The PDK used here is ASAP7 with modified .lib files: the timing, capacitance and power values were changed, while the .lef, .gds and wire RC files are unchanged. All results below are for the modified .lib, and differ from what the original PDK gives.

**config.mk**
```make
export PLATFORM = asap7
export DESIGN_NAME = data_mem_arbiter_flat
export DESIGN_NICKNAME = d
export VERILOG_FILES = /design/src/rtl/data_mem_arbiter_pkg.sv /design/src/rtl/data_mem_arbiter_if.sv /design/src/rtl/data_mem_arbiter_rr_arb2.sv /design/src/rtl/data_mem_arbiter.sv /design/src/flat_wrapper.sv
export SDC_FILE = /design/constraint.sdc
export NUM_CORES = 1
export LEC_CHECK = 0
export BUFFER_PORTS_ARGS = -buffer_cell BUFx3_ASAP7_75t_R
export CAP_MARGIN = 0
export CORE_MARGIN = 1
export CORE_UTILIZATION = 52
export CORNER = WC
export CTS_BUF_LIST = BUFx8_ASAP7_75t_R
export DETAILED_ROUTE_END_ITERATION = 6
export GPL_TIMING_DRIVEN = 0
export HOLD_SLACK_MARGIN = 3.0
export PLACE_DENSITY = 0.81
export RECOVER_POWER = 50
export SETUP_SLACK_MARGIN = 20.0
export SYNTH_ARGS = -nofsm -noshare
export SYNTH_HDL_FRONTEND = slang
export SYNTH_SLANG_ARGS = --single-unit
export WC_NLDM_LIB_FILES = /design/modified/asap7sc7p5t_AO_RVT_SS_nldm_211120.lib /design/modified/asap7sc7p5t_INVBUF_RVT_SS_nldm_220122.lib /design/modified/asap7sc7p5t_OA_RVT_SS_nldm_211120.lib /design/modified/asap7sc7p5t_SIMPLE_RVT_SS_nldm_211120.lib /design/modified/asap7sc7p5t_SEQ_RVT_SS_nldm_220123.lib
```
**constraint.sdc**
```tcl
# times in ps, capacitances in fF
create_clock -name clk -period 580 [get_ports clk]
set_clock_uncertainty 15 [all_clocks]
set_input_delay 0 -clock clk [delete_from_list [all_inputs] [get_ports clk]]
set_output_delay 0 -clock clk [all_outputs]
set_load 0.5 [all_outputs]
```
**src/rtl/data_mem_arbiter_pkg.sv**
```systemverilog
// Shared types and defaults for the data-memory arbiter: FSM states, requester IDs, widths.
package data_mem_arbiter_pkg;

  localparam int unsigned ADDR_W_DEF = 6;
  localparam int unsigned DATA_W_DEF = 8;

  typedef enum logic [1:0] {
    ST_IDLE   = 2'd0,
    ST_ISSUE  = 2'd1,
    ST_RDWAIT = 2'd2
  } arb_state_e;

  typedef enum logic {
    REQ_CORE = 1'b0,
    REQ_DISP = 1'b1
  } req_id_e;

  function automatic logic [15:0] sat_inc16(input logic [15:0] v);
    return (v == 16'hFFFF) ? v : v + 16'd1;
  endfunction

endpackage

```
**src/rtl/data_mem_arbiter_if.sv**
```systemverilog
// Requester and RAM-side signals of the data-memory arbiter; slave = arbiter view, master = clients/RAM view.
interface data_mem_arbiter_if
  import data_mem_arbiter_pkg::*;
#(
  parameter int unsigned ADDR_W = ADDR_W_DEF,
  parameter int unsigned DATA_W = DATA_W_DEF
) ();

  logic              core_req;
  logic              core_we;
  logic [ADDR_W-1:0] core_addr;
  logic [DATA_W-1:0] core_wdata;
  logic              core_gnt;
  logic              core_rvalid;
  logic [DATA_W-1:0] core_rdata;
  logic              core_stall;

  logic              disp_req;
  logic [ADDR_W-1:0] disp_addr;
  logic              disp_gnt;
  logic              disp_rvalid;
  logic [DATA_W-1:0] disp_rdata;

  logic              mem_read;
  logic              mem_write;
  logic [ADDR_W-1:0] mem_addr;
  logic [DATA_W-1:0] mem_wdata;
  logic [DATA_W-1:0] mem_rdata;

  logic              busy;

  modport slave (
    input  core_req, core_we, core_addr, core_wdata, disp_req, disp_addr, mem_rdata,
    output core_gnt, core_rvalid, core_rdata, core_stall,
           disp_gnt, disp_rvalid, disp_rdata,
           mem_read, mem_write, mem_addr, mem_wdata, busy
  );

  modport master (
    output core_req, core_we, core_addr, core_wdata, disp_req, disp_addr, mem_rdata,
    input  core_gnt, core_rvalid, core_rdata, core_stall,
           disp_gnt, disp_rvalid, disp_rdata,
           mem_read, mem_write, mem_addr, mem_wdata, busy
  );

endinterface

```
**src/rtl/data_mem_arbiter_rr_arb2.sv**
```systemverilog
// Two-way round-robin picker; a tie goes to the requester that was not granted last.
module rr_arb2
  import data_mem_arbiter_pkg::*;
(
  input  logic [1:0] req_i,
  input  req_id_e    last_i,
  output req_id_e    winner_o,
  output logic       any_o
);

  always_comb begin
    any_o    = |req_i;
    winner_o = REQ_CORE;
    if (req_i[1] && req_i[0]) begin
      winner_o = (last_i == REQ_CORE) ? REQ_DISP : REQ_CORE;
    end else if (req_i[1]) begin
      winner_o = REQ_DISP;
    end
  end

endmodule

```
**src/rtl/data_mem_arbiter.sv**
```systemverilog
// Shares the single-port data RAM between the core (load/store) and the display reader.
// Optional MEMARB_PERF_CNT_EN adds saturating grant and conflict counters.
module data_mem_arbiter
  import data_mem_arbiter_pkg::*;
#(
  parameter int unsigned ADDR_W = ADDR_W_DEF,
  parameter int unsigned DATA_W = DATA_W_DEF
) (
  input  logic                clk,
  input  logic                reset,
  data_mem_arbiter_if.slave   bus
`ifdef MEMARB_PERF_CNT_EN
  ,
  output logic [15:0]         core_gnt_cnt,
  output logic [15:0]         disp_gnt_cnt,
  output logic [15:0]         conflict_cnt
`endif
);

  arb_state_e        state_q;
  req_id_e           win_q;
  req_id_e           last_q;
  logic              we_q;
  logic [ADDR_W-1:0] addr_q;
  logic [DATA_W-1:0] wdata_q;
  logic              core_gnt_q, disp_gnt_q;
  logic              mem_read_q, mem_write_q;
  logic              core_rvalid_q, disp_rvalid_q;
  logic [DATA_W-1:0] core_rdata_q, disp_rdata_q;

  req_id_e           arb_win;
  logic              arb_any;

  rr_arb2 u_rr_arb2 (
    .req_i    ({bus.disp_req, bus.core_req}),
    .last_i   (last_q),
    .winner_o (arb_win),
    .any_o    (arb_any)
  );

  always_ff @(posedge clk or posedge reset) begin
    if (reset) begin
      state_q       <= ST_IDLE;
      win_q         <= REQ_CORE;
      last_q        <= REQ_DISP;
      we_q          <= 1'b0;
      addr_q        <= '0;
      wdata_q       <= '0;
      core_gnt_q    <= 1'b0;
      disp_gnt_q    <= 1'b0;
      mem_read_q    <= 1'b0;
      mem_write_q   <= 1'b0;
      core_rvalid_q <= 1'b0;
      disp_rvalid_q <= 1'b0;
      core_rdata_q  <= '0;
      disp_rdata_q  <= '0;
    end else begin
      core_gnt_q    <= 1'b0;
      disp_gnt_q    <= 1'b0;
      mem_read_q    <= 1'b0;
      mem_write_q   <= 1'b0;
      core_rvalid_q <= 1'b0;
      disp_rvalid_q <= 1'b0;
      unique case (state_q)
        ST_IDLE: begin
          // Grant and strobe are registered here so both appear together in ISSUE.
          if (arb_any) begin
            win_q   <= arb_win;
            last_q  <= arb_win;
            state_q <= ST_ISSUE;
            if (arb_win == REQ_CORE) begin
              we_q        <= bus.core_we;
              addr_q      <= bus.core_addr;
              wdata_q     <= bus.core_wdata;
              core_gnt_q  <= 1'b1;
              mem_read_q  <= ~bus.core_we;
              mem_write_q <= bus.core_we;
            end else begin
              we_q       <= 1'b0;
              addr_q     <= bus.disp_addr;
              disp_gnt_q <= 1'b1;
              mem_read_q <= 1'b1;
            end
          end
        end
        ST_ISSUE: begin
          state_q <= we_q ? ST_IDLE : ST_RDWAIT;
        end
        ST_RDWAIT: begin
          if (win_q == REQ_CORE) begin
            core_rdata_q  <= bus.mem_rdata;
            core_rvalid_q <= 1'b1;
          end else begin
            disp_rdata_q  <= bus.mem_rdata;
            disp_rvalid_q <= 1'b1;
          end
          state_q <= ST_IDLE;
        end
        default: state_q <= ST_IDLE;
      endcase
    end
  end

  assign bus.core_gnt    = core_gnt_q;
  assign bus.disp_gnt    = disp_gnt_q;
  assign bus.core_rvalid = core_rvalid_q;
  assign bus.disp_rvalid = disp_rvalid_q;
  assign bus.core_rdata  = core_rdata_q;
  assign bus.disp_rdata  = disp_rdata_q;
  assign bus.mem_read    = mem_read_q;
  assign bus.mem_write   = mem_write_q;
  assign bus.mem_addr    = addr_q;
  assign bus.mem_wdata   = wdata_q;
  assign bus.busy        = (state_q != ST_IDLE);
  assign bus.core_stall  = bus.core_req & ~core_gnt_q;

`ifdef MEMARB_PERF_CNT_EN
  logic [15:0] core_cnt_q, disp_cnt_q, conf_cnt_q;

  always_ff @(posedge clk or posedge reset) begin
    if (reset) begin
      core_cnt_q <= '0;
      disp_cnt_q <= '0;
      conf_cnt_q <= '0;
    end else if (state_q == ST_IDLE) begin
      if (arb_any && arb_win == REQ_CORE) core_cnt_q <= sat_inc16(core_cnt_q);
      if (arb_any && arb_win == REQ_DISP) disp_cnt_q <= sat_inc16(disp_cnt_q);
      if (bus.core_req && bus.disp_req)   conf_cnt_q <= sat_inc16(conf_cnt_q);
    end
  end

  assign core_gnt_cnt = core_cnt_q;
  assign disp_gnt_cnt = disp_cnt_q;
  assign conflict_cnt = conf_cnt_q;
`endif

endmodule
```
**src/flat_wrapper.sv**
```systemverilog
// flat-port wrapper written by rule: the top's interface ports become plain ports
module data_mem_arbiter_flat import data_mem_arbiter_pkg::*;
#(
  parameter int unsigned ADDR_W = ADDR_W_DEF,
  parameter int unsigned DATA_W = DATA_W_DEF
)
  (clk, reset, bus_core_req, bus_core_we, bus_core_addr, bus_core_wdata, bus_disp_req, bus_disp_addr, bus_mem_rdata, bus_core_gnt, bus_core_rvalid, bus_core_rdata, bus_core_stall, bus_disp_gnt, bus_disp_rvalid, bus_disp_rdata, bus_mem_read, bus_mem_write, bus_mem_addr, bus_mem_wdata, bus_busy);
  data_mem_arbiter_if #(.ADDR_W(ADDR_W), .DATA_W(DATA_W)) bus_i ();
  input  logic clk;
  input  logic reset;
  input wire logic [$bits(bus_i.core_req)-1:0] bus_core_req;
  input wire logic [$bits(bus_i.core_we)-1:0] bus_core_we;
  input wire logic [$bits(bus_i.core_addr)-1:0] bus_core_addr;
  input wire logic [$bits(bus_i.core_wdata)-1:0] bus_core_wdata;
  input wire logic [$bits(bus_i.disp_req)-1:0] bus_disp_req;
  input wire logic [$bits(bus_i.disp_addr)-1:0] bus_disp_addr;
  input wire logic [$bits(bus_i.mem_rdata)-1:0] bus_mem_rdata;
  output wire logic [$bits(bus_i.core_gnt)-1:0] bus_core_gnt;
  output wire logic [$bits(bus_i.core_rvalid)-1:0] bus_core_rvalid;
  output wire logic [$bits(bus_i.core_rdata)-1:0] bus_core_rdata;
  output wire logic [$bits(bus_i.core_stall)-1:0] bus_core_stall;
  output wire logic [$bits(bus_i.disp_gnt)-1:0] bus_disp_gnt;
  output wire logic [$bits(bus_i.disp_rvalid)-1:0] bus_disp_rvalid;
  output wire logic [$bits(bus_i.disp_rdata)-1:0] bus_disp_rdata;
  output wire logic [$bits(bus_i.mem_read)-1:0] bus_mem_read;
  output wire logic [$bits(bus_i.mem_write)-1:0] bus_mem_write;
  output wire logic [$bits(bus_i.mem_addr)-1:0] bus_mem_addr;
  output wire logic [$bits(bus_i.mem_wdata)-1:0] bus_mem_wdata;
  output wire logic [$bits(bus_i.busy)-1:0] bus_busy;
  assign bus_i.core_req = bus_core_req;
  assign bus_i.core_we = bus_core_we;
  assign bus_i.core_addr = bus_core_addr;
  assign bus_i.core_wdata = bus_core_wdata;
  assign bus_i.disp_req = bus_disp_req;
  assign bus_i.disp_addr = bus_disp_addr;
  assign bus_i.mem_rdata = bus_mem_rdata;
  assign bus_core_gnt = bus_i.core_gnt;
  assign bus_core_rvalid = bus_i.core_rvalid;
  assign bus_core_rdata = bus_i.core_rdata;
  assign bus_core_stall = bus_i.core_stall;
  assign bus_disp_gnt = bus_i.disp_gnt;
  assign bus_disp_rvalid = bus_i.disp_rvalid;
  assign bus_disp_rdata = bus_i.disp_rdata;
  assign bus_mem_read = bus_i.mem_read;
  assign bus_mem_write = bus_i.mem_write;
  assign bus_mem_addr = bus_i.mem_addr;
  assign bus_mem_wdata = bus_i.mem_wdata;
  assign bus_busy = bus_i.busy;
  data_mem_arbiter #(.ADDR_W(ADDR_W), .DATA_W(DATA_W)) u_core (.clk(clk), .reset(reset), .bus(bus_i));
endmodule
```
**asap7_excerpts/config.mk**
```make
# Excerpt of asap7/config.mk
# A value set with ?= is a default, which the design's own settings replace.
export DONT_USE_CELLS          = *x1p*_ASAP7* *xp*_ASAP7*
export DONT_USE_CELLS          += SDF* ICG*
export PLACE_DENSITY ?= 0.60
export MIN_ROUTING_LAYER       ?= M2
export MIN_CLK_ROUTING_LAYER   ?= M4
export MAX_ROUTING_LAYER       ?= M7
```
**asap7_excerpts/tech.lef**
```lef
# Excerpt of asap7/lef/asap7_tech_1x_201209.lef
LAYER M2
  TYPE ROUTING ;
  DIRECTION HORIZONTAL ;
  WIDTH 0.018 ;
  PITCH 0.045 0.036 ;
END M2
LAYER M3
  TYPE ROUTING ;
  DIRECTION VERTICAL ;
  PITCH 0.036 ;
  WIDTH 0.018 ;
END M3
LAYER M4
  TYPE ROUTING ;
  DIRECTION HORIZONTAL ;
  PITCH 0.048 ;
  WIDTH 0.024 ;
END M4
LAYER M5
  TYPE ROUTING ;
  DIRECTION VERTICAL ;
  PITCH 0.048 ;
  WIDTH 0.024 ;
END M5
LAYER M6
  TYPE ROUTING ;
  DIRECTION HORIZONTAL ;
  PITCH 0.064 ;
  WIDTH 0.032 ;
END M6
LAYER M7
  TYPE ROUTING ;
  DIRECTION VERTICAL ;
  PITCH 0.064 ;
  WIDTH 0.032 ;
  TYPE ROUTING ;
  DIRECTION VERTICAL ;
END M7
# Excerpt of asap7/lef/asap7sc7p5t_28_R_1x_220121a.lef
SITE asap7sc7p5t
  CLASS CORE ;
  SIZE 0.054 BY 0.270 ;
END asap7sc7p5t
```
**asap7_excerpts/setRC.tcl**
```tcl
# Excerpt of asap7/setRC.tcl
# kohm/um and fF/um, for estimates until the routed wires are extracted.
set_layer_rc -layer M2 -resistance 4.62311E-02 -capacitance 1.84542E-01
set_layer_rc -layer M3 -resistance 3.63251E-02 -capacitance 1.53955E-01
set_layer_rc -layer M4 -resistance 2.03083E-02 -capacitance 1.89434E-01
set_layer_rc -layer M5 -resistance 1.93005E-02 -capacitance 1.71593E-01
set_layer_rc -layer M6 -resistance 1.18619E-02 -capacitance 1.76146E-01
set_layer_rc -layer M7 -resistance 1.25311E-02 -capacitance 1.47030E-01
set_wire_rc -signal -resistance 3.23151E-02 -capacitance 1.73323E-01
set_wire_rc -clock -resistance 5.13971E-02 -capacitance 1.44549E-01
```
**asap7_excerpts/modified/cells.lib**
```liberty
/* modified .lib: these are not the original PDK's values */
/* An excerpt, not the whole library; the values are the modified ones that the flow read. Cells:
   for some kinds of gate, the type with the most total area after synthesis (run 1). Some cells of
   the worst setup path after synthesis (run 1) are included. Delay tables are given for some arcs
   of that path, cut to the rows and columns near its slews and loads. Of an arc's conditions, only
   those that set its delay on the path are kept. The other tables are samples, cut to their first
   index points. All files have the units and conditions of the first. Other cells, attributes and
   tables are omitted. */
/* /design/modified/asap7sc7p5t_AO_RVT_SS_nldm_211120.lib (modified) */
library (asap7sc7p5t_AO_RVT_SS_nldm_211120) {
  delay_model : table_lookup;
  capacitive_load_unit (1,ff);
  leakage_power_unit : "1pW";
  time_unit : "1ps";
  voltage_unit : "1V";
  nom_voltage : 0.63;
  lu_table_template (delay_template_7x7_x1) {
    variable_1 : input_net_transition;
    variable_2 : total_output_net_capacitance;
  }
  cell (AO21x1_ASAP7_75t_R) {
    area : 0.08748;
    leakage_power () {
      value : 1818.95;
    }
    pin (Y) {
      direction : output;
      function : "(A1 * A2) + (B)";
      max_capacitance : 46.08;
      timing () {
        related_pin : "B";
        timing_sense : positive_unate;
        timing_type : combinational;
        when : "(!A1 * A2)";
        cell_rise (delay_template_7x7_x1) {
          index_1 ("10, 20");
          index_2 ("0.72, 1.44, 2.88");
          values ( \
            "21.9112, 26.9374, 36.5537", \
            "25.5037, 30.5253, 40.1769" \
          );
        }
      }
    }
    pin (A1) {
      direction : input;
      capacitance : 0.524796;
    }
    pin (A2) {
      direction : input;
      capacitance : 0.538817;
    }
    pin (B) {
      direction : input;
      capacitance : 0.539724;
    }
  }
}
/* /design/modified/asap7sc7p5t_INVBUF_RVT_SS_nldm_220122.lib (modified) */
library (asap7sc7p5t_INVBUF_RVT_SS_nldm_211120) {
  lu_table_template (delay_template_7x7_x1) {
    variable_1 : input_net_transition;
    variable_2 : total_output_net_capacitance;
  }
  cell (BUFx6f_ASAP7_75t_R) {
    area : 0.1458;
    leakage_power () {
      value : 7637.91;
    }
    pin (Y) {
      direction : output;
      function : "A";
      max_capacitance : 184.32;
      timing () {
        related_pin : "A";
        timing_sense : positive_unate;
        timing_type : combinational;
        cell_rise (delay_template_7x7_x1) {
          index_1 ("40, 80");
          index_2 ("2.88, 5.76, 11.52");
          values ( \
            "28.1042, 31.314, 37.1272", \
            "36.0884, 39.4654, 45.3612" \
          );
        }
      }
    }
    pin (A) {
      direction : input;
      capacitance : 0.996124;
    }
  }
  cell (INVx1_ASAP7_75t_R) {
    area : 0.04374;
    leakage_power () {
      value : 586.941;
    }
    pin (Y) {
      direction : output;
      function : "!A";
      max_capacitance : 46.08;
      timing () {
        related_pin : "A";
        timing_sense : negative_unate;
        timing_type : combinational;
        cell_rise (delay_template_7x7_x1) {
          index_1 ("5, 10");
          index_2 ("0.72, 1.44");
          values ( \
            "9.04179, 13.3072", \
            "10.652, 14.9468" \
          );
        }
      }
    }
    pin (A) {
      direction : input;
      capacitance : 0.428287;
    }
  }
}
/* /design/modified/asap7sc7p5t_OA_RVT_SS_nldm_211120.lib (modified) */
library (asap7sc7p5t_OA_RVT_SS_nldm_211120) {
  lu_table_template (delay_template_7x7_x1) {
    variable_1 : input_net_transition;
    variable_2 : total_output_net_capacitance;
  }
  power_lut_template (power_template_7x7_x1) {
    variable_1 : input_transition_time;
    variable_2 : total_output_net_capacitance;
  }
  cell (OA21x2_ASAP7_75t_R) {
    area : 0.10206;
    leakage_power () {
      value : 2196.2;
    }
    pin (Y) {
      direction : output;
      function : "(A1 * B) + (A2 * B)";
      max_capacitance : 92.16;
      internal_power () {
        related_pin : "B";
        when : "(!A1 * A2)";
        rise_power (power_template_7x7_x1) {
          index_1 ("5, 10");
          index_2 ("1.44, 2.88");
          values ( \
            "0.112876, 0.117835", \
            "0.111297, 0.116081" \
          );
        }
      }
    }
    pin (A1) {
      direction : input;
      capacitance : 0.415534;
    }
    pin (A2) {
      direction : input;
      capacitance : 0.439768;
    }
    pin (B) {
      direction : input;
      capacitance : 0.430602;
    }
  }
  cell (OA22x2_ASAP7_75t_R) {
    area : 0.1458;
    pin (Y) {
      direction : output;
      function : "(A1 * B1) + (A1 * B2) + (A2 * B1) + (A2 * B2)";
      max_capacitance : 92.16;
      timing () {
        related_pin : "B2";
        timing_sense : positive_unate;
        timing_type : combinational;
        when : "(A1 * !A2 * !B1)";
        cell_rise (delay_template_7x7_x1) {
          index_1 ("10, 20");
          index_2 ("1.44, 2.88");
          values ( \
            "27.6037, 32.4868", \
            "29.8008, 34.6744" \
          );
        }
      }
    }
    pin (A1) {
      direction : input;
      capacitance : 0.409462;
    }
    pin (A2) {
      direction : input;
      capacitance : 0.440364;
    }
    pin (B1) {
      direction : input;
      capacitance : 0.373208;
    }
    pin (B2) {
      direction : input;
      capacitance : 0.415805;
    }
  }
}
/* /design/modified/asap7sc7p5t_SIMPLE_RVT_SS_nldm_211120.lib (modified) */
library (asap7sc7p5t_SIMPLE_RVT_SS_nldm_211120) {
  lu_table_template (delay_template_7x7_x1) {
    variable_1 : input_net_transition;
    variable_2 : total_output_net_capacitance;
  }
  power_lut_template (power_template_7x7_x1) {
    variable_1 : input_transition_time;
    variable_2 : total_output_net_capacitance;
  }
  cell (AND2x2_ASAP7_75t_R) {
    area : 0.08748;
    leakage_power () {
      value : 1445.41;
    }
    pin (Y) {
      direction : output;
      function : "(A * B)";
      max_capacitance : 92.16;
    }
    pin (A) {
      direction : input;
      capacitance : 0.474346;
    }
    pin (B) {
      direction : input;
      capacitance : 0.519811;
    }
  }
  cell (AND2x4_ASAP7_75t_R) {
    area : 0.1458;
    pin (Y) {
      direction : output;
      function : "(A * B)";
      max_capacitance : 184.32;
      timing () {
        related_pin : "A";
        timing_sense : positive_unate;
        timing_type : combinational;
        cell_fall (delay_template_7x7_x1) {
          index_1 ("40, 80, 160");
          index_2 ("2.88, 5.76");
          values ( \
            "42.8126, 47.621", \
            "55.051, 60.1248", \
            "71.4578, 77.0531" \
          );
        }
      }
    }
    pin (A) {
      direction : input;
      capacitance : 1.00998;
    }
    pin (B) {
      direction : input;
      capacitance : 0.969765;
    }
  }
  cell (OR2x2_ASAP7_75t_R) {
    area : 0.08748;
    leakage_power () {
      value : 2137.34;
    }
    pin (Y) {
      direction : output;
      function : "(A) + (B)";
      max_capacitance : 92.16;
      timing () {
        related_pin : "A";
        timing_sense : positive_unate;
        timing_type : combinational;
        cell_rise (delay_template_7x7_x1) {
          index_1 ("5, 10");
          index_2 ("1.44, 2.88, 5.76");
          values ( \
            "20.6737, 24.8789, 32.49", \
            "22.166, 26.3673, 34.0023" \
          );
        }
      }
      internal_power () {
        related_pin : "B";
        rise_power (power_template_7x7_x1) {
          index_1 ("5, 10");
          index_2 ("1.44, 2.88");
          values ( \
            "0.111408, 0.116533", \
            "0.10995, 0.114802" \
          );
        }
      }
    }
    pin (A) {
      direction : input;
      capacitance : 0.378427;
    }
    pin (B) {
      direction : input;
      capacitance : 0.389457;
    }
  }
  cell (TIEHIx1_ASAP7_75t_R) {
    area : 0.04374;
    leakage_power () {
      value : 0.778679;
    }
    pin (H) {
      direction : output;
      function : "1";
    }
  }
}
/* /design/modified/asap7sc7p5t_SEQ_RVT_SS_nldm_220123.lib (modified) */
library (asap7sc7p5t_SEQ_RVT_SS_nldm_220123) {
  lu_table_template (delay_template_7x7) {
    variable_1 : input_net_transition;
    variable_2 : total_output_net_capacitance;
  }
  power_lut_template (passive_power_template_7x1) {
    variable_1 : input_transition_time;
  }
  cell (DFFASRHQNx1_ASAP7_75t_R) {
    area : 0.37908;
    leakage_power () {
      value : 3243.56;
    }
    pin (QN) {
      direction : output;
      function : "IQN";
      max_capacitance : 46.08;
      timing () {
        related_pin : "CLK";
        timing_sense : non_unate;
        timing_type : rising_edge;
        cell_fall (delay_template_7x7) {
          index_1 ("5, 10");
          index_2 ("1.44, 2.88, 5.76");
          values ( \
            "103.153, 119.478, 143.111", \
            "105.284, 121.612, 145.229" \
          );
        }
      }
    }
    pin (CLK) {
      direction : input;
      capacitance : 0.447001;
      internal_power () {
        when : "(!D * !RESETN * !SETN * !QN)";
        rise_power (passive_power_template_7x1) {
          index_1 ("5, 10");
          values ( \
            "0.18255, 0.181199" \
          );
        }
      }
    }
    pin (D) {
      direction : input;
      capacitance : 0.543645;
    }
    pin (RESETN) {
      direction : input;
      capacitance : 0.725146;
    }
    pin (SETN) {
      direction : input;
      capacitance : 1.0572;
    }
    ff (IQN,IQNN) {
      clear : "!SETN";
      clocked_on : "CLK";
      next_state : "!D";
      preset : "!RESETN";
    }
  }
}
```
The following results are with the modified .lib, not the original.
---- After elaboration in Yosys (flattened, before gate mapping) ----
Cells that the tools add are included.
storage, ports and cells
  bits in registers ....................... 41
  input bits .............................. 33
  output and inout bits ................... 38
  logic and storage cells ................. 53
operators by class
  equality and inequality tests ........... 3
  multiplexer cells ....................... 23
  bitwise logic cells ..................... 5
  reduce and logical (&&, ||, !) cells .... 8
operators by type and width
  kind                                                                      number
  1-bit 2-to-1 mux                                                          19
  6-bit 2-to-1 mux                                                          1
  2-bit AND reduction                                                       3
  2-bit 2-to-1 mux                                                          2
  1-bit inverter                                                            4
  2-bit case mux with 2 select lines                                        1
  3-bit AND reduction                                                       1
  2-bit by 1-bit equality test with 1-bit output (second input constant)    1
  2-bit equality test (second input constant)                               1
  2-bit logical NOT                                                         1
  2-bit by 1-bit inequality test with 1-bit output (second input constant)  1
  2-bit nonzero test                                                        1
  2-bit OR reduction                                                        1
  1-bit AND                                                                 1
  1-bit logical AND                                                         1

---- Longest topological paths before layout ----
Gate-level depths: netlist (run 1).
  depth after elaboration ................. 5
  mapped depth ............................ 7
  mapped depth without buffers ............ 5

---- Modules after synthesis ----
From an unflattened synthesis (run 1), not the netlist that was laid out.
second synthesis, totals
  cell total of the unflattened synthesis .. 210
  area total of the unflattened synthesis .. 29.277 µm²
modules (own cells, without submodules)
  module            instances  cells each  area each (µm²)  sequential area each (µm²)
  data_mem_arbiter  1          206         28.883           15.542
  rr_arb2           1          4           0.394            0.000

---- Worst setup path after synthesis (run 1) ----
No wires, ideal clock.
  kind .................................... reg-to-reg
  from .................................... register u_core.state_q[1]
  to ...................................... register u_core.addr_q[0], in the netlist u_core.bus.mem_addr[0]
  setup time .............................. 37.4 ps
  data arrival time ....................... 276.5 ps
  required time ........................... 527.6 ps
  setup slack ............................. 251.0 ps
  stages on the path, launching flop included .. 7
  path buffers ............................ 2
  clock period less this slack ............ 329.0 ps
  cell sequence ........................... DFFASRHQNx1 > AND2x4 > OAI21x1 > BUFx6f > AO21x1 > OA22x2 > BUFx3
on the way
  cells in the longest elaborated chain, start to end .. 2
RTL lines
  element                        line                    RTL
  from (decl)                    data_mem_arbiter.sv:20  arb_state_e state_q;
  from (signal assigned)         data_mem_arbiter.sv:87  state_q <= we_q ? ST_IDLE : ST_RDWAIT;
  2-bit logical NOT              data_mem_arbiter.sv:64  unique case (state_q)
  2-bit AND reduction (no line)  --
  to (signal assigned)           data_mem_arbiter.sv:73  addr_q <= bus.core_addr;
  to (signal assigned)           data_mem_arbiter.sv:80  addr_q <= bus.disp_addr;
  to (decl)                      data_mem_arbiter.sv:24  logic [ADDR_W-1:0] addr_q;
No other way between the ends.
A chain may end at the register's enable or synchronous reset.

---- Worst setup path in the final report (run 1) ----
  from .................................... register u_core.state_q[1]
  to ...................................... register u_core.addr_q[3], in the netlist u_core.bus.mem_addr[3]
The elaborated chain is that of the path after synthesis.

---- Use of the excerpt's cells after synthesis (run 1) ----
instances and area
  library cell     number  area of all instances (µm²)
  DFFASRHQNx1      41      15.542
  OA21x2           25      2.552
  OR2x2            24      2.100
  INVx1            42      1.837
  BUFx6f           10      1.458
  OA22x2           6       0.875
  AO21x1           9       0.787
  AND2x2           8       0.700
  AND2x4           2       0.292
  TIEHIx1          1       0.044
  other types (9)  38      3.193
  total            206     29.379

---- Slew, load and delay along the worst setup path after synthesis (run 1) ----
No wires, ideal clock.
launch
  kind .................................... reg-to-reg
  launch clock arrival .................... 0.0 ps
arc by arc
  library cell  arc        edges         slew at the input (ps)  load (fF)  cell delay (ps)  output arrival (ps)
  DFFASRHQNx1   CLK to QN  rise to fall  0.0                     2.34       111.2            111.2
  AND2x4        A to Y     fall to fall  62.5                    3.54       50.8             162.1
  OAI21x1       B to Y     fall to rise  18.9                    2.60       16.5             178.5
  BUFx6f        A to Y     rise to rise  40.5                    5.92       31.6             210.1
  AO21x1        B to Y     rise to rise  18.0                    0.42       22.7             232.8
  OA22x2        B2 to Y    rise to rise  14.0                    0.52       25.4             258.1
  BUFx3         A to Y     rise to rise  10.9                    0.54       18.4             276.5
at the end point
  data arrival time ....................... 276.5 ps
  required time ........................... 527.6 ps
  setup slack ............................. 251.0 ps

The following results are with the modified .lib, not the original.
==> flow_metrics.py, run 1 <==
metrics = {
    "run_status": {
        "status": "finished clean",
    },
    "final_layout": {
        "seq_area_um2": 15.54,
        "nets": 399,
        "final_util": 0.7866,
        "multi_input_area_um2": 8.209,
        "drive_gt1_frac": 0.6158,
        "antenna_cells": 0,
        "area_growth_pct": 45.46,
        "finalNonFillerCells": 421,
        "postLayoutCellArea_um2": 42.73,
        "mostFrequentLayoutCell": "BUFx2",
        "mostFrequentLayoutCells": "BUFx2, BUFx3, INVx1",
        "fill_cells": 305,
    },
    "global_routing": {
        "grt_pass1_vias": 2303,
        "grt_pass1_wl_um": 984,
        "grt_max_degree": 19,
        "grt.total_usage": 0.08608,
        "overflow": 0,
    },
    "route": {
        "drt-initial-drc-count": 44,
        "post_drt_via_cell_ratio": 5.233,
        "drc": 0,
        "drt_wl_total_um": 586,
        "first_pass_iters": 3,
        "detail-route-antenna-nets": 0,
        "vias": 2203,
        "wl_per_cell_um": 1.392,
    },
    "cts": {
        "htree_levels": 2,
        "clkTransAtPathRegs_ps": 21,
        "clk_latency_ps": 57,
        "numCtsBuffers": 5,
        "clock-sinks": 41,
        "root_buffer": "BUFx8",
        "cts_buffer_depth": 2,
        "tritoncts": "done",
    },
    "hold_path": {
        "worst_hold_path.num_cells": 5,
        "min-delay-start": "bus_core_wdata[7]",
        "hold_class": "in2reg",
        "min_to": "u_core.bus.mem_wdata[7]",
    },
    "timing": {
        "hold_ws_ps": 5.877,
        "tightest_slew_ps": 109.0,
        "period_needed_ps": 388.8,
        "final_max_slew_viol_count": 0,
        "max_slew_margin": 0.6593,
        "tns_ps": 0,
        "finalSetupViolations": 0,
        "rsz0062_at_grt": "false",
        "hold_viol": 0,
        "max_clock_freq_ghz": 2.572,
        "min_period_over_period": 0.6704,
        "fin_ws_ps": 191.2,
    },
    "worst_setup_path": {
        "cp_common_cell": "BUFx2",
        "worstPathArrival_ps": 398,
        "reg2reg_from": "u_core.state_q[1]",
        "path_cells": "AND2x4, OAI21x1, BUFx2, BUFx6f, AO21x1, OA22x2, BUFx2, BUFx3",
        "required_ps": 589,
        "end_kind": "flip-flop",
        "slowest_delay_ps": 125,
        "crit_type": "reg2reg",
        "crit_fanout": 10,
        "worstReg2RegEnd": "u_core.bus.mem_addr[3]",
        "regToRegSetupSlack_ps": 191,
        "start_kind": "flip-flop",
        "crit_slowest_cell": "DFFASRHQNx1",
        "r2r_cells": 8,
    },
    "power_and_ir_drop": {
        "powerDensity_mw_per_mm2": 7954,
        "clkPwrFrac": 0.133,
        "p_int_mw": 0.2411,
        "ir_drop_v": 0.001938,
        "seq_power_share": 0.312,
        "power_mw": 0.3399,
        "p_sw_mw": 0.09833,
        "share_comb_of_total_power": 0.555,
        "leakage_nw": 490.0,
        "p_sw_frac": 0.2893,
    },
    "die": {
        "ios": 71,
        "die_y_um": 9.516,
        "initial_core_util": 0.5408,
        "die-area_um2": 90.55,
        "die_w_um": 9.516,
        "row_count": 27,
        "core_area_um2": 54.33,
    },
    "synthesis": {
        "syn_area_um2": 29.38,
        "yosysWarnings": 1,
        "synthDistinctLibCells": 19,
        "postSynthCellCount": 206,
        "synth_seq_cells": 41,
        "avgSynthCellArea_um2": 0.1426,
        "ys_seq_area_frac": 0.5290,
    },
    "placement": {
        "placed_cells": 372,
        "place_congestion": 0.5318,
        "portBuffers": 70,
        "preCtsSetupSlack_ps": 232.9,
        "dpl_cell_area_um2": 39.25,
        "dp_hpwl_um": 424,
    },
    "flow_run": {
        "maxCapViolCount": 0,
    },
}
==> cell usage after synthesis (all sizes together) <==
cell type	number	area, um2
INV	47	2.216
AND3	2	0.2916
AO21	9	0.7873
AOI21	1	0.1166
BUF	35	3.368
TIEHI	1	0.04374
DFFASRHQN	41	15.54
AND2	10	0.9914
OA22	6	0.8748
OA21	25	2.552
OR3	3	0.2624
OR2	24	2.100
OAI21	2	0.2333
==> flip-flops by register name, indices dropped and copies added, names as in the netlist <==
signal	count
u_core.last_q	1
u_core.bus.mem_read	1
u_core.we_q	1
u_core.bus.mem_write	1
u_core.win_q	1
u_core.bus.mem_wdata	8
u_core.bus.core_gnt	1
u_core.state_q	2
u_core.bus.mem_addr	6
u_core.bus.disp_rdata	8
u_core.bus.core_rdata	8
u_core.bus.disp_rvalid	1
u_core.bus.disp_gnt	1
u_core.bus.core_rvalid	1
==> worst max-delay path by stage <==
stage,slack [ps],startpoint,to,cells past startpoint
final,191,u_core.state_q[1],u_core.bus.mem_addr[3],8
after global routing,181,u_core.state_q[1],u_core.bus.mem_addr[3],8
after CTS,193,u_core.state_q[1],u_core.bus.mem_addr[3],8
after detailed placement,233,u_core.state_q[1],u_core.bus.mem_addr[3],6
after global placement,238,u_core.state_q[1],u_core.bus.mem_wdata[1],7
after floorplan,251,u_core.state_q[1],u_core.bus.mem_addr[0],6
==> metal layers <==
metal  vias up  GRT usage  routed length (um)  part of all wire
M1         867          -                   -                 -
M2        1157     0.1623                 190              0.32
M3         143     0.1823                 290              0.49
M4          36    0.04777                  76              0.13
M5           0    0.02879                  28             0.048
M6           0          0                   0                 0
M7           -          0                   0                 0
==> critical path, delay by kind of cell, from the launching register on <==
kind	cells	cell delay [ps]
DFF	1	125
buffers and inverters	4	96
AOI/OAI and AO/OA	3	63
and+or+nand+nor	1	54
==> power by group through the flow <==
stage	clock network (mW)	registers, mW	logic [mW]
6_report	0.0451	0.106	0.189
5_1_grt	0.0479	0.108	0.199
4_1_cts	0.0461	0.106	0.194
3_5_place_dp	0	0.108	0.182
3_3_place_gp	0	0.107	0.179
2_1_floorplan	0	0.106	0.127
==> kinds of logic (layout without fill, tap and decap cells) <==
kind of cell / count (synthesis) / after routing / synth area share
buffers and inverters: 82 / 203 / 0.1901
AO/OA/AOI/OAI: 43 / 43 / 0.1553
flip-flops: 41 / 41 / 0.5290
AND/OR/NAND/NOR: 39 / 39 / 0.1241
other: 1 / 41 / 0.001489
==> cell type report <==
cell class,instances,area share
inverter,47,0.05186
buffer,35,0.07881
timing repair buffer,113,0.2098
clock inverter,3,0.004435
sequential,41,0.3637
tie,41,0.04197
tap,54,0.03685
clock buffer,5,0.02047
multi-input combinational,82,0.1921
==> repair_timing <==
| action | 4_1_cts | 5_1_grt |
|---|---|---|
| gates resized for setup | 0 | 0 |
| hold endpoints to repair | 60 | 0 |
| hold buffers | 41 | 0 |
| setup buffers | 0 | 0 |
Power figures use the tool's default switching activity.
==> run 2: changes to the inputs <==
--- a/config.mk
+++ b/config.mk
@@ -8,13 +8,13 @@
 export BUFFER_PORTS_ARGS = -buffer_cell BUFx3_ASAP7_75t_R
 export CAP_MARGIN = 0
 export CORE_MARGIN = 1
-export CORE_UTILIZATION = 52
+export CORE_UTILIZATION = 48
 export CORNER = WC
 export CTS_BUF_LIST = BUFx8_ASAP7_75t_R
 export DETAILED_ROUTE_END_ITERATION = 6
 export GPL_TIMING_DRIVEN = 0
 export HOLD_SLACK_MARGIN = 3.0
-export PLACE_DENSITY = 0.81
+export PLACE_DENSITY = 0.79
 export RECOVER_POWER = 50
 export SETUP_SLACK_MARGIN = 20.0
 export SYNTH_ARGS = -nofsm -noshare
==> constraint.sdc (replaced) <==
# times in ps, capacitances in fF
create_clock -name clk -period 320 [get_ports clk]
set_clock_uncertainty 15 [all_clocks]
set_input_delay 0 -clock clk [delete_from_list [all_inputs] [get_ports clk]]
set_output_delay 0 -clock clk [all_outputs]
set_load 0.5 [all_outputs]
The following results are with the modified .lib, not the original.
==> flow_metrics.py, run 2 (same netlist as run 1, synthesis figures left out) <==
metrics = {
    "timing": {
        "max_clock_freq_ghz": 2.955,
        "min_period_over_period": 1.058,
        "final_max_slew_viol_count": 0,
        "period_needed_ps": 338.4,
        "finalSetupViolations": 9,
        "rsz0062_at_grt": "true",
        "tightest_slew_ps": 121.3,
        "fin_ws_ps": -18.44,
        "max_slew_margin": 0.6210,
        "hold_viol": 0,
    },
    "die": {
        "die-area_um2": 96.49,
        "core_area_um2": 58.79,
        "row_count": 28,
        "die_y_um": 9.823,
        "die_w_um": 9.823,
        "initial_core_util": 0.4998,
        "ios": 71,
    },
    "worst_setup_path": {
        "start_kind": "flip-flop",
        "required_ps": 328,
        "worstReg2RegEnd": "u_core.bus.mem_wdata[1]",
        "r2r_cells": 7,
        "worstPathArrival_ps": 347,
        "slowest_delay_ps": 111,
        "end_kind": "flip-flop",
        "cp_top_family": "flip-flops",
        "path_cells": "AND2x4, INVx4, OR3x1, BUFx6f, INVx6, OA21x2, BUFx6f",
        "cp_num_buf_inv": 4,
        "crit_fanout": 9,
        "crit_slowest_cell": "DFFASRHQNx1",
        "crit_start": "u_core.state_q[1]",
        "regToRegSetupSlack_ps": -18,
        "cp_common_cell": "BUFx6f",
        "reg2reg_from": "u_core.state_q[1]",
        "crit_type": "reg2reg",
    },
    "run_status": {
        "status": "finished with violations",
        "violations": "negative setup slack",
    },
    "global_routing": {
        "grt.total_usage": 0.08234,
        "overflow": 0,
        "grt_max_degree": 21,
        "grt_pass1_vias": 2259,
        "grt_pass1_wl_mm": 1.029,
    },
    "route": {
        "m4WireLength_um": 66,
        "detail-route-antenna-nets": 0,
        "vias": 2222,
        "drc": 0,
        "post_drt_via_cell_ratio": 5.096,
        "first_pass_iters": 2,
        "routed-wl-m3_um": 302,
        "drt-initial-drc-count": 36,
        "drt_wl_total_um": 613,
        "wl_m2_um": 223,
        "wl_per_cell_um": 1.406,
    },
    "cts": {
        "root_buffer": "BUFx8",
        "clkTransAtPathRegs_ps": 20,
        "numCtsBuffers": 5,
        "clk_latency_ps": 56,
        "clock-sinks": 41,
        "htree_levels": 2,
        "tritoncts": "done",
        "cts_buffer_depth": 2,
    },
    "final_layout": {
        "nets": 413,
        "finalNonFillerCells": 436,
        "antenna_cells": 0,
        "area_growth_pct": 52.50,
        "drive_gt1_frac": 0.6289,
        "mostFrequentLayoutCell": "BUFx3",
        "mostFrequentLayoutCells": "BUFx3, BUFx2, INVx1",
        "final_util": 0.7622,
    },
    "hold_path": {
        "hold_class": "in2reg",
        "min_to": "u_core.bus.mem_addr[4]",
        "min-delay-start": "bus_disp_addr[4]",
        "worst_hold_path.num_cells": 4,
    },
    "flow_run": {
        "maxCapViolCount": 0,
    },
    "power_and_ir_drop": {
        "leakage_nw": 562.1,
        "ir_drop_v": 0.004005,
        "power_mw": 0.6080,
        "powerDensity_mw_per_mm2": 13570,
    },
    "placement": {
        "dp_hpwl_um": 409.2,
        "placed_cells": 374,
        "preCtsSetupSlack_ps": -22.47,
        "place_congestion": 0.5446,
        "portBuffers": 70,
    },
}
==> run 2: cell count changes in the layout (fill, tap and decap cells not counted), sizes merged <==
cell,change
INV,+1
BUF,+12
==> run 2: how the worst max path moves through the flow <==
stage / endpoint / slack [ps] / depth (start not counted)
2_1_floorplan: u_core.bus.mem_wdata[0] / -8 / 7
3_3_place_gp: u_core.bus.mem_wdata[1] / -22 / 7
3_5_place_dp: u_core.bus.mem_wdata[1] / -22 / 7
4_1_cts: u_core.bus.mem_wdata[1] / -28 / 7
6_report: u_core.bus.mem_wdata[1] / -18 / 7
5_1_grt: u_core.bus.mem_wdata[2] / -29 / 7
==> run 2: final cells by class <==
| cell class | count | area, um2 |
|---|---|---|
| clock buffers | 5 | 0.8748 |
| inverters | 47 | 2.347 |
| well taps | 56 | 1.633 |
| repair inverters | 2 | 0.2041 |
| multi-input cells | 82 | 8.209 |
| repair buffers | 147 | 12.28 |
| clock inverters | 2 | 0.1021 |
| flip-flops and latches | 41 | 15.54 |
| fillers | 292 | 13.98 |
| plain buffers | 13 | 1.823 |
| tie cells | 41 | 1.793 |
==> run 2: metal layers <==
layer,vias up,track usage,part of all wire
M1,894,-,-
M2,1170,0.1739,0.36
M3,134,0.1685,0.49
M4,24,0.03496,0.11
M5,0,0.02472,0.033
M6,0,0,0
M7,-,0,0
==> run 2: stage by stage <==
stage / cell area, um2 / hold WS [ps] / TNS, ps
after CTS: 44.51 / 3.206 / -226.7
final: 44.80 / 3.121 / -145.5
after global placement: 38.96 / -3.251 / -295.4
after floorplan: 31.20 / -25.37 / -98.39
after global routing: 44.80 / 4.010 / -258.6
after detailed placement: 39.38 / -7.278 / -297.8
==> run 2: timing repair <==
item,CTS,global route
endpoints found under the hold margin,57,2
cloned,5,0
hold buffers,57,2
pin swaps,21,22
gates resized for setup,18,9
endpoints found under the setup margin,34,23
setup buffers,9,5
==> run 2: power breakdown <==
group          leakage, nW  internal (mW)  switching (mW)
clock                 23.2         0.0411          0.0364
combinational          456          0.215           0.122
sequential            83.2          0.176          0.0160
==> run 2: worst reg2reg max path: stages, from the launching register on <==
cell and delay (ps):
DFFASRHQNx1 111, AND2x4 46, INVx4 10, OR3x1 36, BUFx6f 28, INVx6 13, OA21x2 28, BUFx6f 19
==> run 3: changes to the inputs <==
--- a/config.mk
+++ b/config.mk
@@ -8,13 +8,12 @@
 export BUFFER_PORTS_ARGS = -buffer_cell BUFx3_ASAP7_75t_R
 export CAP_MARGIN = 0
 export CORE_MARGIN = 1
-export CORE_UTILIZATION = 48
+export CORE_UTILIZATION = 47
 export CORNER = WC
-export CTS_BUF_LIST = BUFx8_ASAP7_75t_R
 export DETAILED_ROUTE_END_ITERATION = 6
 export GPL_TIMING_DRIVEN = 0
 export HOLD_SLACK_MARGIN = 3.0
-export PLACE_DENSITY = 0.79
+export PLACE_DENSITY = 0.77
 export RECOVER_POWER = 50
 export SETUP_SLACK_MARGIN = 20.0
 export SYNTH_ARGS = -nofsm -noshare
The following results are with the modified .lib, not the original.
==> flow_metrics.py, run 3 (same netlist as run 1, synthesis figures left out) <==
metrics = {
    "run_status": {
        "status": "finished with violations",
        "violations": "negative setup slack",
    },
    "hold_path": {
        "hold_class": "in2reg",
    },
    "worst_setup_path": {
        "path_cells": "AND2x4, INVx4, OR3x1, BUFx6f, OR2x2, OA21x2, BUFx6f",
        "required_ps": 345,
        "crit_type": "reg2reg",
        "cp_num_buf_inv": 3,
        "crit_fanout": 9,
        "end_kind": "flip-flop",
        "crit_slowest_cell": "DFFASRHQNx1",
        "slowest_delay_ps": 134,
        "worstPathArrival_ps": 375,
        "cp_common_cell": "BUFx6f",
        "start_kind": "flip-flop",
        "cp_top_family": "flip-flops",
    },
    "final_layout": {
        "antenna_cells": 0,
        "drive_gt1_frac": 0.6627,
        "area_growth_pct": 60.30,
        "mostFrequentLayoutCell": "BUFx2",
        "finalNonFillerCells": 471,
        "nets": 448,
        "mostFrequentLayoutCells": "BUFx2, BUFx3, INVx1",
        "final_util": 0.7956,
    },
    "placement": {
        "placed_cells": 373,
        "dp_hpwl_um": 389.6,
        "portBuffers": 70,
        "place_congestion": 0.5411,
    },
    "die": {
        "die_y_um": 9.906,
        "ios": 71,
        "row_count": 28,
        "initial_core_util": 0.4963,
        "die-area_um2": 98.13,
        "die_w_um": 9.906,
        "core_area_um2": 59.19,
    },
    "power_and_ir_drop": {
        "ir_drop_v": 0.003461,
        "powerDensity_mw_per_mm2": 12820,
        "power_mw": 0.6037,
        "leakage_nw": 596.5,
    },
    "timing": {
        "final_max_slew_viol_count": 0,
        "hold_ws_ps": 6.073,
        "tns_ps": -471.9,
        "tightest_slew_ps": 130.5,
        "hold_viol": 0,
        "period_needed_ps": 349.8,
        "min_period_over_period": 1.093,
        "max_slew_margin": 0.5921,
        "finalSetupViolations": 33,
        "max_clock_freq_ghz": 2.859,
        "fin_ws_ps": -29.83,
        "rsz0062_at_grt": "true",
    },
    "route": {
        "drt_wl_total_um": 654,
        "routed-wl-m3_um": 318,
        "m4WireLength_um": 89,
        "first_pass_iters": 3,
        "drt-initial-drc-count": 22,
        "wl_m2_um": 221,
        "wl_per_cell_um": 1.389,
        "drc": 0,
        "post_drt_via_cell_ratio": 5.195,
        "detail-route-antenna-nets": 0,
        "vias": 2447,
    },
    "cts": {
        "clkTransAtPathRegs_ps": 53,
        "root_buffer": "BUFx2",
        "cts_buffer_depth": 2,
        "tritoncts": "done",
        "numCtsBuffers": 5,
        "clk_latency_ps": 68,
        "clock-sinks": 41,
        "htree_levels": 2,
    },
    "flow_run": {
        "maxCapViolCount": 0,
    },
    "global_routing": {
        "grt_max_degree": 23,
        "overflow": 0,
        "grt_pass1_wl_mm": 1.080,
        "grt.total_usage": 0.08491,
        "grt_pass1_vias": 2412,
    },
}
run 3: layer usage:
layer,global-route usage,vias to the layer above,share of wire
M7,0,-,0
M6,0,0,0
M5,0.02455,0,0.038
M4,0.04795,29,0.14
M3,0.1785,167,0.49
M2,0.1644,1287,0.34
M1,-,964,-
run 3: metrics by stage:
stage	setup slack (ps)	cell area [um2]
after CTS	-31.51	46.70
after global routing	-36.47	47.09
after floorplan	-7.527	31.20
after global placement	-22.23	38.96
final	-29.83	47.09
after detailed placement	-23.26	39.29
run 3: path summary, 6_finish.rpt:
path / startpoint / end / cells past startpoint / slack [ps]
setup / recovery: u_core.state_q[1] / u_core.bus.mem_wdata[4] / 7 / -30
setup reg to reg: u_core.state_q[1] / u_core.bus.mem_wdata[4] / 7 / -30
max in group asynchronous: reset / u_core.last_q / 8 / 144
hold reg to reg: u_core.bus.core_rdata[3] / u_core.bus.core_rdata[3] / 2 / 88
min in group asynchronous: reset / u_core.bus.mem_addr[0] / 8 / 57
hold / removal: bus_core_we / u_core.bus.mem_read / 7 / 6
run 3: area by class of cell:
class,count,area [um2]
Timing Repair inverter,2,0.2041
Tie cell,41,1.793
Fill cell,262,12.10
Clock buffer,6,0.6269
Multi-Input combinational cell,82,8.209
Tap cell,56,1.633
Sequential cell,41,15.54
Timing Repair Buffer,182,14.86
Inverter,47,2.333
Buffer,13,1.823
Clock inverter,1,0.07290
run 3: power breakdown:
group	total (mW)	internal (mW)	switching, mW
Clock	0.0635	0.0251	0.0384
Combinational	0.350	0.224	0.125
Sequential	0.190	0.175	0.0153
run 3: repair_timing:
| action | CTS | global route |
|---|---|---|
| setup endpoints to repair | 35 | 38 |
| endpoints found under the hold margin | 79 | 3 |
| pin swaps | 25 | 7 |
| cloned | 4 | 0 |
| gates resized for setup | 15 | 6 |
| setup buffers | 11 | 3 |
| hold buffers | 91 | 4 |
run 3: worst register-to-register path, delay by kind of cell (launching register included):
family          cells  stage delay, ps
compound gates      1              26
buf+inv             3              53
flops               1             134
simple gates        3              93
